<file path="config.mk">
export PLATFORM = ihp-sg13g2
export DESIGN_NAME = secuenciador_rtc
export DESIGN_NICKNAME = d
export VERILOG_FILES = /design/src/rtl/secuenciador_rtc.sv
export SDC_FILE = /design/constraint.sdc
export NUM_CORES = 1
export LEC_CHECK = 0
export BUFFER_PORTS_ARGS = -buffer_cell sg13g2_buf_4
export CORE_MARGIN = 20
export CORE_UTILIZATION = 45
export CTS_CLUSTER_SIZE = 5
export DETAILED_ROUTE_END_ITERATION = 6
export GPL_TIMING_DRIVEN = 1
export PLACE_DENSITY_LB_ADDON = 0.25
export REMOVE_ABC_BUFFERS = 1
export SLEW_MARGIN = 0
export SYNTH_ARGS = -nofsm -noshare
export SYNTH_HDL_FRONTEND = slang
export SYNTH_SLANG_ARGS = --single-unit
</file>
<file path="constraint.sdc">
create_clock -name reloj -period 1.3 [get_ports reloj]
set_input_delay 0.26 -clock reloj [delete_from_list [all_inputs] [get_ports reloj]]
set_output_delay 0.26 -clock reloj [all_outputs]
set_load 0.02 [all_outputs]
</file>
<file path="src/rtl/secuenciador_rtc.sv">
// Transaction sequencer for the RTC parallel bus: arbitrates init/write/read requests,
// walks 16-phase byte slots and drives the mode select, slot enables and bus strobes.
module secuenciador_rtc #(
   parameter int N_INIT     = 24,
   parameter int N_ESCRIBIR = 14,
   parameter int N_LEER     = 14
) (
   input  logic       reloj,
   input  logic       resetM,
   input  logic       req_escribir,
   input  logic       tick_lectura,
   output logic [1:0] Control,
   output logic       enable_cont_16,
   output logic       enable_cont_I,
   output logic       cs_n,
   output logic       wr_n,
   output logic       rd_n,
   output logic       ad,
   output logic       dato_capt,
   output logic       ocupado,
   output logic       init_hecho
);

   localparam logic [1:0] M_INIT  = 2'd0;
   localparam logic [1:0] M_ESC   = 2'd1;
   localparam logic [1:0] M_LEC   = 2'd2;
   localparam logic [1:0] M_REPOSO = 2'd3;

   localparam logic [4:0] ULT_INIT = 5'(N_INIT - 1);
   localparam logic [4:0] ULT_ESC  = 5'(N_ESCRIBIR - 1);
   localparam logic [4:0] ULT_LEC  = 5'(N_LEER - 1);

   typedef enum logic [1:0] {REPOSO, TRANSFER, FIN} estado_t;

   estado_t    estado, estado_sig;
   logic [3:0] fase, fase_sig;
   logic [4:0] indice, indice_sig;
   logic [1:0] modo, modo_sig;
   logic [4:0] ultimo;
   logic       pend_init, pend_esc, pend_lec;
   logic       conc_init, conc_esc, conc_lec, fin_init;

   logic [1:0] control_sig;
   logic       en16_sig, activo_sig, cs_sig, wr_sig, rd_sig, ad_sig, capt_sig;
   logic       ventana, impar, lectura;

   always_comb begin
      case (modo)
         M_INIT:  ultimo = ULT_INIT;
         M_ESC:   ultimo = ULT_ESC;
         default: ultimo = ULT_LEC;
      endcase
   end

   always_comb begin
      estado_sig = estado;
      fase_sig   = fase;
      indice_sig = indice;
      modo_sig   = modo;
      conc_init  = 1'b0;
      conc_esc   = 1'b0;
      conc_lec   = 1'b0;
      fin_init   = 1'b0;
      case (estado)
         REPOSO: begin
            // Fixed priority; user transactions wait until the RTC has been initialised.
            if (pend_init) begin
               conc_init = 1'b1;
               modo_sig  = M_INIT;
            end else if (init_hecho && pend_esc) begin
               conc_esc = 1'b1;
               modo_sig = M_ESC;
            end else if (init_hecho && pend_lec) begin
               conc_lec = 1'b1;
               modo_sig = M_LEC;
            end
            if (conc_init || conc_esc || conc_lec) begin
               estado_sig = TRANSFER;
               fase_sig   = 4'd0;
               indice_sig = 5'd0;
            end
         end
         TRANSFER: begin
            fase_sig = fase + 4'd1;
            if (fase == 4'd15) begin
               if (indice == ultimo) begin
                  estado_sig = FIN;
                  fin_init   = (modo == M_INIT);
               end else begin
                  indice_sig = indice + 5'd1;
               end
            end
         end
         FIN:     estado_sig = REPOSO;
         default: estado_sig = REPOSO;
      endcase
   end

   // Outputs are decoded from the next state so the registered strobes line up with the phase counter.
   always_comb begin
      activo_sig  = (estado_sig == TRANSFER);
      ventana     = (fase_sig >= 4'd3) && (fase_sig <= 4'd10);
      impar       = indice_sig[0];
      lectura     = (modo_sig == M_LEC);
      control_sig = activo_sig ? modo_sig : M_REPOSO;
      en16_sig    = activo_sig && (fase_sig == 4'd15);
      cs_sig      = !(activo_sig && (fase_sig >= 4'd1) && (fase_sig <= 4'd14));
      ad_sig      = activo_sig ? impar : 1'b1;
      wr_sig      = !(activo_sig && ventana && !(impar && lectura));
      rd_sig      = !(activo_sig && ventana && impar && lectura);
      capt_sig    = activo_sig && lectura && impar && (fase_sig == 4'd10);
   end

   always_ff @(posedge reloj) begin
      if (resetM) begin
         estado         <= REPOSO;
         fase           <= 4'd0;
         indice         <= 5'd0;
         modo           <= M_REPOSO;
         pend_init      <= 1'b1;
         pend_esc       <= 1'b0;
         pend_lec       <= 1'b0;
         Control        <= M_REPOSO;
         enable_cont_16 <= 1'b0;
         enable_cont_I  <= 1'b0;
         cs_n           <= 1'b1;
         wr_n           <= 1'b1;
         rd_n           <= 1'b1;
         ad             <= 1'b1;
         dato_capt      <= 1'b0;
         ocupado        <= 1'b0;
         init_hecho     <= 1'b0;
      end else begin
         estado         <= estado_sig;
         fase           <= fase_sig;
         indice         <= indice_sig;
         modo           <= modo_sig;
         pend_init      <= pend_init & ~conc_init;
         pend_esc       <= req_escribir | (pend_esc & ~conc_esc);
         pend_lec       <= tick_lectura | (pend_lec & ~conc_lec);
         Control        <= control_sig;
         enable_cont_16 <= en16_sig;
         enable_cont_I  <= activo_sig;
         cs_n           <= cs_sig;
         wr_n           <= wr_sig;
         rd_n           <= rd_sig;
         ad             <= ad_sig;
         dato_capt      <= capt_sig;
         ocupado        <= activo_sig;
         if (fin_init) init_hecho <= 1'b1;
      end
   end

endmodule

</file>
==> results.yml, run 1 <==
status:
  status: "completed"
floorplan:
  num_rows: 18
  die_area_um2: 12980
  chipHeight_um: 113.9
  pin_count: 15
  start_util_pct: 49.24
  n_tap_cell: 0
  coreArea_um2: 4997
  die_w_um: 113.9
worst_setup_path:
  r2r_end: "dato_capt"
  crit_family: "simple AND/OR/NAND/NOR gates"
  crit_path_start_kind: "flip-flop"
  max_stage_delay_ns: 0.27
  slowest_stage: "or4_1"
  critPathCaptureType: "flip-flop"
  worst_ep_required_time_ns: 1.38
  reg2reg_depth: 4
  worstReg2RegStart: "indice[1]"
  r2r_setup_slack_ns: 0.09
  crit_path_cell_trace: "or4_1 > a21o_1 > a221oi_1 > and4_1"
  critical_path_peak_fanout: 7
  crit_arrival_ns: 1.29
  critPathBufInv: 0
  worstSetupPathType: "reg2reg"
route:
  drt_iter0_markers: 108
  drc: 0
  wl_mm: 4.228
  route.vias.total: 1183
  viasPerCell: 5.607
  dr_wl_metal4_um: 168
  dr.pass1.iters: 4
  antenna_left: 0
  wire_per_inst_um: 20.04
  metal3_length_mm: 1.885
  metal2_length_mm: 2.161
timing:
  worstMarginPinSlew_ns: 0.2293
  hold_violations: 0
  fin_crit_sh_pct: 93.33
  rsz0062_at_grt: "no"
  drv_fanout: 0
  period_needed_ns: 1.213
  hold_slack_ns: 0.2164
  relSlewSlack_pct: 90.86
  finClkSkew_ns: 0.005899
  drv_slew: 0
  fmax_mhz: 824.2
  final.setup.tns_ns: 0
  setup_violations: 0
global_routing:
  grt_overflow: 0
  grt_pass1_vias: 1177
  grt_max_degree: 9
  antenna_found_initial: 0
  grt_pass1_wl_mm: 7.113
  grt_usage_pct: 4.983
clock_network:
  clk_pin_slew_ns: 0.04
  numClockSinks: 25
  cts_tree: "built"
  cts-root-buf: "buf_4"
  insertion_delay_ns: 0.20
  cts_buffer_depth: 2
  cts_hold_repair.buffers: 0
  h-tree-depth: 2
  cts_buffers: 5
power:
  p_leak_uw: 0.1376
  p_per_area_nw_per_um2: 506.5
  ir_drop_uv: 6487
placed_design:
  dpl_cell_area_um2: 2887
  port_buffers: 14
  hpwl_mm: 3.465
  place.gp.congestion: 0.4923
final_layout:
  nFillCells: 270
  diodes: 0
  area_growth_pct: 21.98
  drive_gt1_share_pct: 12.80
  design_area_um2: 3001
  nets: 214
logic_synthesis:
  synth_comb_area_leader: "simple AND/OR/NAND/NOR gates"
  yosys_warnings: 1
  synth_compound_area_share_pct: 13.71
  synth-seq-area-share_pct: 49.78
  syn_avg_cell_area_um2: 15.98
  netlist_area_um2: 2460
  synth.area.top_cells: "dfrbpq_1 50%, nor2_1 5.3%, a21oi_1 5.2%"
  synthXorXnorAreaFrac_pct: 2.360
  ys_seq_elements: 25
  muxShareOfSynthArea_pct: 2.950
  syn_inst: 154
  synth_top_area_share_pct: 49.78
  yosysTopAreaCell: "dfrbpq_1"
  ys_types: 28
  synth_simple_gate_area_share_pct: 26.40
worst_hold_path:
  min_path_cells: 2
  hp-class: "in2reg"
  holdPathEnd: "init_hecho"
  hp-start: "resetM"
flow_run:
  maxCapViolCount: 0
[cell usage after synthesis]
library cell  number
or3_1              2
or4_1              1
o21ai_1            8
a22oi_1            3
a221oi_1           2
nand3_1           11
inv_2              2
nor3_1             1
a21oi_1           14
and2_1             5
tiehi              1
inv_1              8
nor2_2             2
nand2b_1           6
dfrbpq_1          25
nand4_1            3
buf_4              2
buf_2              1
buf_1              2
xnor2_1            4
a21o_1             6
or2_1              4
nand3b_1           2
and4_1             3
nor2b_1            5
nand2_1            9
mux2_1             4
nor2_1            18
[routing by layer]
| metal | part of all wire [%] | GRT usage [%] | vias up |
|---|---|---|---|
| Metal5 | 0.28 | 0 | - |
| Metal4 | 4.0 | 0 | 2 |
| Metal3 | 45 | 7.609 | 45 |
| Metal2 | 51 | 13.00 | 496 |
| Metal1 | - | - | 640 |
[worst register-to-register path: cells and delay by family (launching register included)]
kind / cells / stage delay [ns]
flops: 1 / 0.23
simple gates: 2 / 0.47
compound gates: 2 / 0.40
[worst max-delay path by stage]
stage | startpoint | to | slack (ns) | depth (start not counted)
floorplan | ocupado | dato_capt | 0.09 | 6
global placement | indice[3] | dato_capt | 0.14 | 5
CTS | indice[1] | dato_capt | 0.09 | 4
global route | indice[3] | dato_capt | 0.005 | 5
finish | indice[1] | dato_capt | 0.09 | 4
detailed placement | indice[1] | dato_capt | 0.11 | 4
[layout make-up]
| type | count | area (um^2) | share of cell area (%) |
|---|---|---|---|
| Inverter | 10 | 58.06 | 1.935 |
| Tie cell | 25 | 181.4 | 6.046 |
| Sequential cell | 25 | 1228 | 40.93 |
| Clock buffer | 5 | 72.58 | 2.418 |
| Clock inverter | 3 | 16.33 | 0.5441 |
| Timing Repair Buffer | 30 | 321.1 | 10.70 |
| Multi-Input combinational cell | 113 | 1123 | 37.42 |
[placed cells by master, fill, tap and decap left out]
cell type / n
nand2_1: 9
or4_1: 1
a221oi_1: 2
nand2b_1: 5
dfrbpq_1: 23
dfrbpq_2: 2
and4_1: 3
a21oi_1: 14
nor2_1: 18
buf_1: 15
buf_4: 19
nor2_2: 2
buf_2: 1
nand2b_2: 1
or3_1: 2
mux2_1: 4
and2_1: 5
inv_2: 2
or2_1: 4
inv_1: 11
o21ai_1: 8
nor3_1: 1
nor2b_1: 5
nand3_1: 11
xnor2_1: 4
a21o_1: 6
tiehi: 25
a22oi_1: 3
nand4_1: 3
nand3b_1: 2
[through the flow]
stage                     setup WS [ns]  std cells  total power, uW  util, %
after floorplan                 0.09444        173             1158        -
after global placement           0.1377        201             1216    57.77
after detailed placement         0.1056        201             1222    57.77
after CTS                       0.08975        209             1528    59.55
after global routing           0.004638        211             1582    60.06
final                           0.08671        211             1520    60.06
[what timing repair did]
action | in CTS | in global routing
setup buffers | 0 | 2
gates resized for setup | 0 | 3
setup endpoints to repair | 0 | 5
[state kept, by name (all words and copies together) (netlist names)]
signal	flops
Control	2
ad	1
cs_n	1
dato_capt	1
enable_cont_16	1
estado	1
fase	4
indice	5
init_hecho	1
modo	2
ocupado	1
pend_esc	1
pend_init	1
pend_lec	1
rd_n	1
wr_n	1
[report_power, final]
part / internal (uW) / switching [uW] / total, uW
registers: 1050 / 14.4 / 1060
clock network: 149 / 159 / 308
logic: 60.5 / 87.2 / 148
[logic make-up after synthesis]
logic type             Yosys count
flip-flops                      25
other                            1
AO/OA/AOI/OAI                   33
buffers and inverters           15
AND/OR/NAND/NOR                 72
multiplexers                     4
XOR/XNOR                         4
Note: power is estimated with default switching activity, not from simulation.
==> run 2, diff against run 1 <==
==> constraint.sdc (replaced) <==
create_clock -name reloj -period 1.15 [get_ports reloj]
set_input_delay 0.23 -clock reloj [delete_from_list [all_inputs] [get_ports reloj]]
set_output_delay 0.23 -clock reloj [all_outputs]
set_load 0.02 [all_outputs]
==> run 2 against run 1 <==
- worst hold slack worse by 0.032 ns
- wire length is 10% higher
- die area stayed put
- setup slack worse by 0.061 ns
- maximum frequency is 7.9% higher
- critical endpoint is now indice[4]
- largest cell class unchanged
==> results.yml, run 2 (synthesis results as in run 1) <==
timing:
  setup_violations: 0
  drv_slew: 0
  final.setup.tns_ns: 0
  hold_slack_ns: 0.1843
  fin_crit_sh_pct: 97.75
  period_needed_ns: 1.124
  finClkSkew_ns: 0.007530
  hold_violations: 0
  relSlewSlack_pct: 91.13
  worstMarginPinSlew_ns: 0.2225
  fmax_mhz: 889.5
  drv_fanout: 0
final_layout:
  layout_commonest_cell: "buf_1"
  nets: 233
  fin_cells: 230
  area_growth_pct: 29.06
  nFillCells: 264
  reg.largest.list: "indice (5), fase (4)"
  regArea_um2: 1234
  drive_gt1_share_pct: 17.39
  largest_reg_flops: 5
  regMostFlops: "indice"
  multi_input_area_um2: 1136
  diodes: 0
  final_cell_mix: "29 x buf_1, 25 x tiehi, 20 x dfrbpq_1, 20 x buf_4, 18 x nor2_1"
route:
  wire_per_inst_um: 20.26
  drt_iter0_markers: 86
  drc: 0
  viasPerCell: 5.430
  metal3_length_mm: 2.077
  wl_mm: 4.660
  antenna_left: 0
  dr_wl_metal4_um: 227
  metal2_length_mm: 2.356
  dr.pass1.iters: 4
  route.vias.total: 1249
global_routing:
  antenna_found_initial: 0
  grt_pass1_vias: 1213
  grt_usage_pct: 5.015
  grt_max_degree: 9
  grt_overflow: 0
  grt_pass1_wl_mm: 7.084
floorplan:
  num_rows: 18
  n_tap_cell: 0
  die_area_um2: 12980
  chipHeight_um: 113.9
  pin_count: 15
  coreArea_um2: 4997
  start_util_pct: 49.24
  die_w_um: 113.9
clock_network:
  cts-root-buf: "buf_4"
  insertion_delay_ns: 0.20
  cts_buffers: 5
  clk_pin_slew_ns: 0.05
  cts_buffer_depth: 2
  numClockSinks: 25
  h-tree-depth: 2
  cts_tree: "built"
worst_setup_path:
  path_depth: 5
  crit_path_cell_trace: "nand4_1 > nor2_2 > nand3_1 > a21oi_1 > mux2_1"
  slowest_stage: "dfrbpq_1"
  critPathBufInv: 0
  reg2reg_depth: 5
  worst_ep_required_time_ns: 1.23
  critPathCaptureType: "flip-flop"
  worstSetupPathType: "reg2reg"
  max_stage_delay_ns: 0.20
  crit_arrival_ns: 1.20
  critical_path_peak_fanout: 5
  crit_family: "simple AND/OR/NAND/NOR gates"
  crit_path_start_kind: "flip-flop"
placed_design:
  hpwl_mm: 3.513
  place_inst: 211
  place.gp.congestion: 0.4895
  port_buffers: 14
status:
  status: "completed"
power:
  p_leak_uw: 0.1299
  p_per_area_nw_per_um2: 550.3
  p_total_uw: 1747
  ir_drop_uv: 6153
worst_hold_path:
  hp-class: "in2reg"
  min_path_cells: 3
flow_run:
  maxCapViolCount: 0
## run 2: cell types whose count changed in the layout (fill, tap and decap cells not counted), sizes merged
cell	previous run	this run
buf	35	54
## run 2: worst reg2reg max path: stages (launching register included)
cell and delay (ns):
dfrbpq_1 0.20, nand4_1 0.19, nor2_2 0.16, nand3_1 0.15, a21oi_1 0.13, mux2_1 0.18
## run 2: through the flow
| step | instance area, um^2 | worst slack [ns] | utilization (%) |
|---|---|---|---|
| after floorplan | 2582 | -0.05556 | - |
| after CTS | 3079 | 0.001416 | 61.62 |
| after detailed placement | 2961 | 0.009676 | 59.26 |
| final | 3175 | 0.02583 | 63.54 |
| after global placement | 2961 | 0.05632 | 59.26 |
| after global routing | 3175 | -0.02146 | 63.54 |
## run 2: final cells by class
class	count	share of cell area, %
clock inverters	3	0.5143
multi-input cells	113	35.77
flip-flops and latches	25	38.86
tie cells	25	5.714
inverters	10	1.943
repair buffers	49	14.91
clock buffers	5	2.286
## run 2: report_power, final
group	total, uW	internal (uW)	switching [uW]
Sequential	1200	1190	13.8
Clock	355	168	186
Combinational	190	82.8	107
Total	1750	1440	308
## run 2: final timing paths
kind | start | endpoint | slack (ns)
worst min register to register | pend_lec | pend_lec | 0.34
worst max-delay path | fase[1] | indice[4] | 0.03
worst max register to register | fase[1] | indice[4] | 0.03
worst min-delay path | req_escribir | pend_esc | 0.18
## run 2: layer usage
metal / vias to the layer above / track usage (%) / part of all wire (%)
Metal3: 44 / 7.836 / 45
Metal2: 530 / 12.74 / 51
Metal1: 675 / - / -
Metal4: 0 / 0.1130 / 4.9
Metal5: - / 0 / 0
## run 2: what timing repair did
item,4_1_cts,5_1_grt
hold endpoints to repair,0,0
pin swaps,0,10
setup endpoints to repair,1,14
gates resized for setup,0,16
setup buffers,3,8
hold buffers,0,0
==> run 3, diff against run 2 <==
--- a/config.mk
+++ b/config.mk
@@ -5,14 +5,13 @@
 export SDC_FILE = /design/constraint.sdc
 export NUM_CORES = 1
 export LEC_CHECK = 0
-export BUFFER_PORTS_ARGS = -buffer_cell sg13g2_buf_4
 export CORE_MARGIN = 20
 export CORE_UTILIZATION = 45
 export CTS_CLUSTER_SIZE = 5
 export DETAILED_ROUTE_END_ITERATION = 6
+export DONT_BUFFER_PORTS = 1
 export GPL_TIMING_DRIVEN = 1
 export PLACE_DENSITY_LB_ADDON = 0.25
-export REMOVE_ABC_BUFFERS = 1
 export SLEW_MARGIN = 0
 export SYNTH_ARGS = -nofsm -noshare
 export SYNTH_HDL_FRONTEND = slang
==> run 3 against run 2 <==
- count of clock-buffer cells in the layout unchanged
- critical path depth increased by 1
- largest cell class unchanged
- register-to-register slack improved by 0.02 ns
==> results.yml, run 3 (synthesis results as in run 1) <==
route:
  antenna_left: 0
  wire_per_inst_um: 20.64
  drt_iter0_markers: 98
  dr.pass1.iters: 4
  viasPerCell: 5.762
  drc: 0
  wl_mm: 4.334
  route.vias.total: 1210
power:
  ir_drop_uv: 4263
  p_leak_uw: 0.1379
  p_per_area_nw_per_um2: 583.5
  p_total_uw: 1720
worst_setup_path:
  reg2reg_depth: 6
  crit_path_start_kind: "flip-flop"
  critical_path_peak_fanout: 6
  worstSetupPathType: "reg2reg"
  worst_ep_required_time_ns: 1.23
  r2r_end: "dato_capt"
  critPathCaptureType: "flip-flop"
  worstReg2RegStart: "ocupado"
  crit_arrival_ns: 1.19
  r2r_setup_slack_ns: 0.05
placed_design:
  dpl_worst_slack_ns: -0.04153
  dpl_cell_area_um2: 2762
  place.gp.congestion: 0.4757
  hpwl_mm: 3.364
  port_buffers: 0
floorplan:
  pin_count: 15
  coreArea_um2: 4997
  start_util_pct: 49.24
  num_rows: 18
  die_w_um: 113.9
  n_tap_cell: 0
  die_area_um2: 12980
  chipHeight_um: 113.9
clock_network:
  h-tree-depth: 2
  insertion_delay_ns: 0.20
  cts_buffer_depth: 2
  clk_pin_slew_ns: 0.05
  cts_tree: "built"
  cts_buffers: 5
  numClockSinks: 25
  cts_hold_repair.buffers: 0
  cts-root-buf: "buf_4"
timing:
  rsz0062_at_grt: "yes"
  fmax_mhz: 906.3
  fin_crit_sh_pct: 95.94
  setup_ws_ns: 0.04664
  period_needed_ns: 1.103
  drv_slew: 0
  relSlewSlack_pct: 91.72
  finClkSkew_ns: 0.009436
  setup_violations: 0
  worstMarginPinSlew_ns: 0.2075
  drv_fanout: 0
  hold_violations: 0
status:
  status: "completed"
flow_run:
  maxCapViolCount: 0
worst_hold_path:
  min_path_cells: 1
  hp-class: "in2reg"
  hp-start: "resetM"
  holdPathEnd: "pend_lec"
global_routing:
  grt_max_degree: 15
  grt_pass1_vias: 1190
  metal4_usage_pct: 0.1130
  metal2_usage_pct: 13.04
  grt_overflow: 0
  grt_busiest_layer: "Metal2"
  antenna_found_initial: 0
  grt_usage_pct: 5.080
  grtUsagemetal3_pct: 7.836
  grt_pass1_wl_mm: 7.171
final_layout:
  nets: 213
  nFillCells: 285
  diodes: 0
  largest_reg_flops: 5
  layout_commonest_cell: "tiehi"
  design_area_um2: 2948
  drive_gt1_share_pct: 12.86
  area_growth_pct: 19.84
  final_util_pct: 59.01
  reg.largest.list: "indice (5), fase (4)"
  regMostFlops: "indice"
  final_cell_mix: "25 x tiehi, 22 x buf_1, 20 x dfrbpq_1"
[run 3: cell count changes in the layout (fill, tap and decap cells not counted), sizes merged]
cell  before  now
buf       54   34
[run 3: routing by layer]
layer | vias up | wire (um)
Metal5 | - | 0
Metal4 | 0 | 275
Metal1 | 636 | -
Metal3 | 60 | 1917
Metal2 | 514 | 2140
[run 3: how the worst max path moves through the flow]
stage,from,end,slack (ns),depth (start not counted)
after global placement,pend_lec,indice[3],0.05,6
after CTS,fase[2],rd_n,0.006,6
after floorplan,init_hecho,dato_capt,0.03,7
after detailed placement,pend_lec,indice[3],-0.04,6
final,ocupado,dato_capt,0.05,6
after global routing,ocupado,wr_n,-0.03,6
[run 3: per-stage QoR]
stage / TNS [ns] / instances / hold slack [ns]
final: 0 / 210 / 0.07924
after global routing: -0.04065 / 210 / 0.07085
after CTS: 0 / 207 / 0.08052
after detailed placement: -0.04153 / 197 / 0.2918
after global placement: 0 / 197 / 0.2934
after floorplan: 0 / 178 / 0.2956
[run 3: repair_timing]
action                                  CTS  global route
endpoints found under the setup margin    2            13
resized for setup                         0            18
hold endpoints to repair                  0             0
pin swaps                                 0            13
setup buffers                             2             3
[run 3: cell type report]
cell class                      instances  area [um^2]  share of cell area (%)
Multi-Input combinational cell        113         1139                   38.65
Inverter                               10        61.69                   2.092
Clock inverter                          3        16.33                  0.5538
Clock buffer                            5        72.58                   2.462
Sequential cell                        25         1234                   41.85
Tie cell                               25        181.4                   6.154
Timing Repair Buffer                   29        243.1                   8.246
[run 3: report_power, final]
group / switching, uW / internal [uW]
clock: 190 / 169
sequential: 22.3 / 1190
combinational: 90.3 / 62.5
[run 3: worst max-delay path: stages, from the launching register on]
cell      delay [ns]
dfrbpq_2        0.21
or2_1           0.12
a21o_2          0.17
a21o_1          0.13
a21o_1          0.16
inv_4           0.05
and4_1          0.15
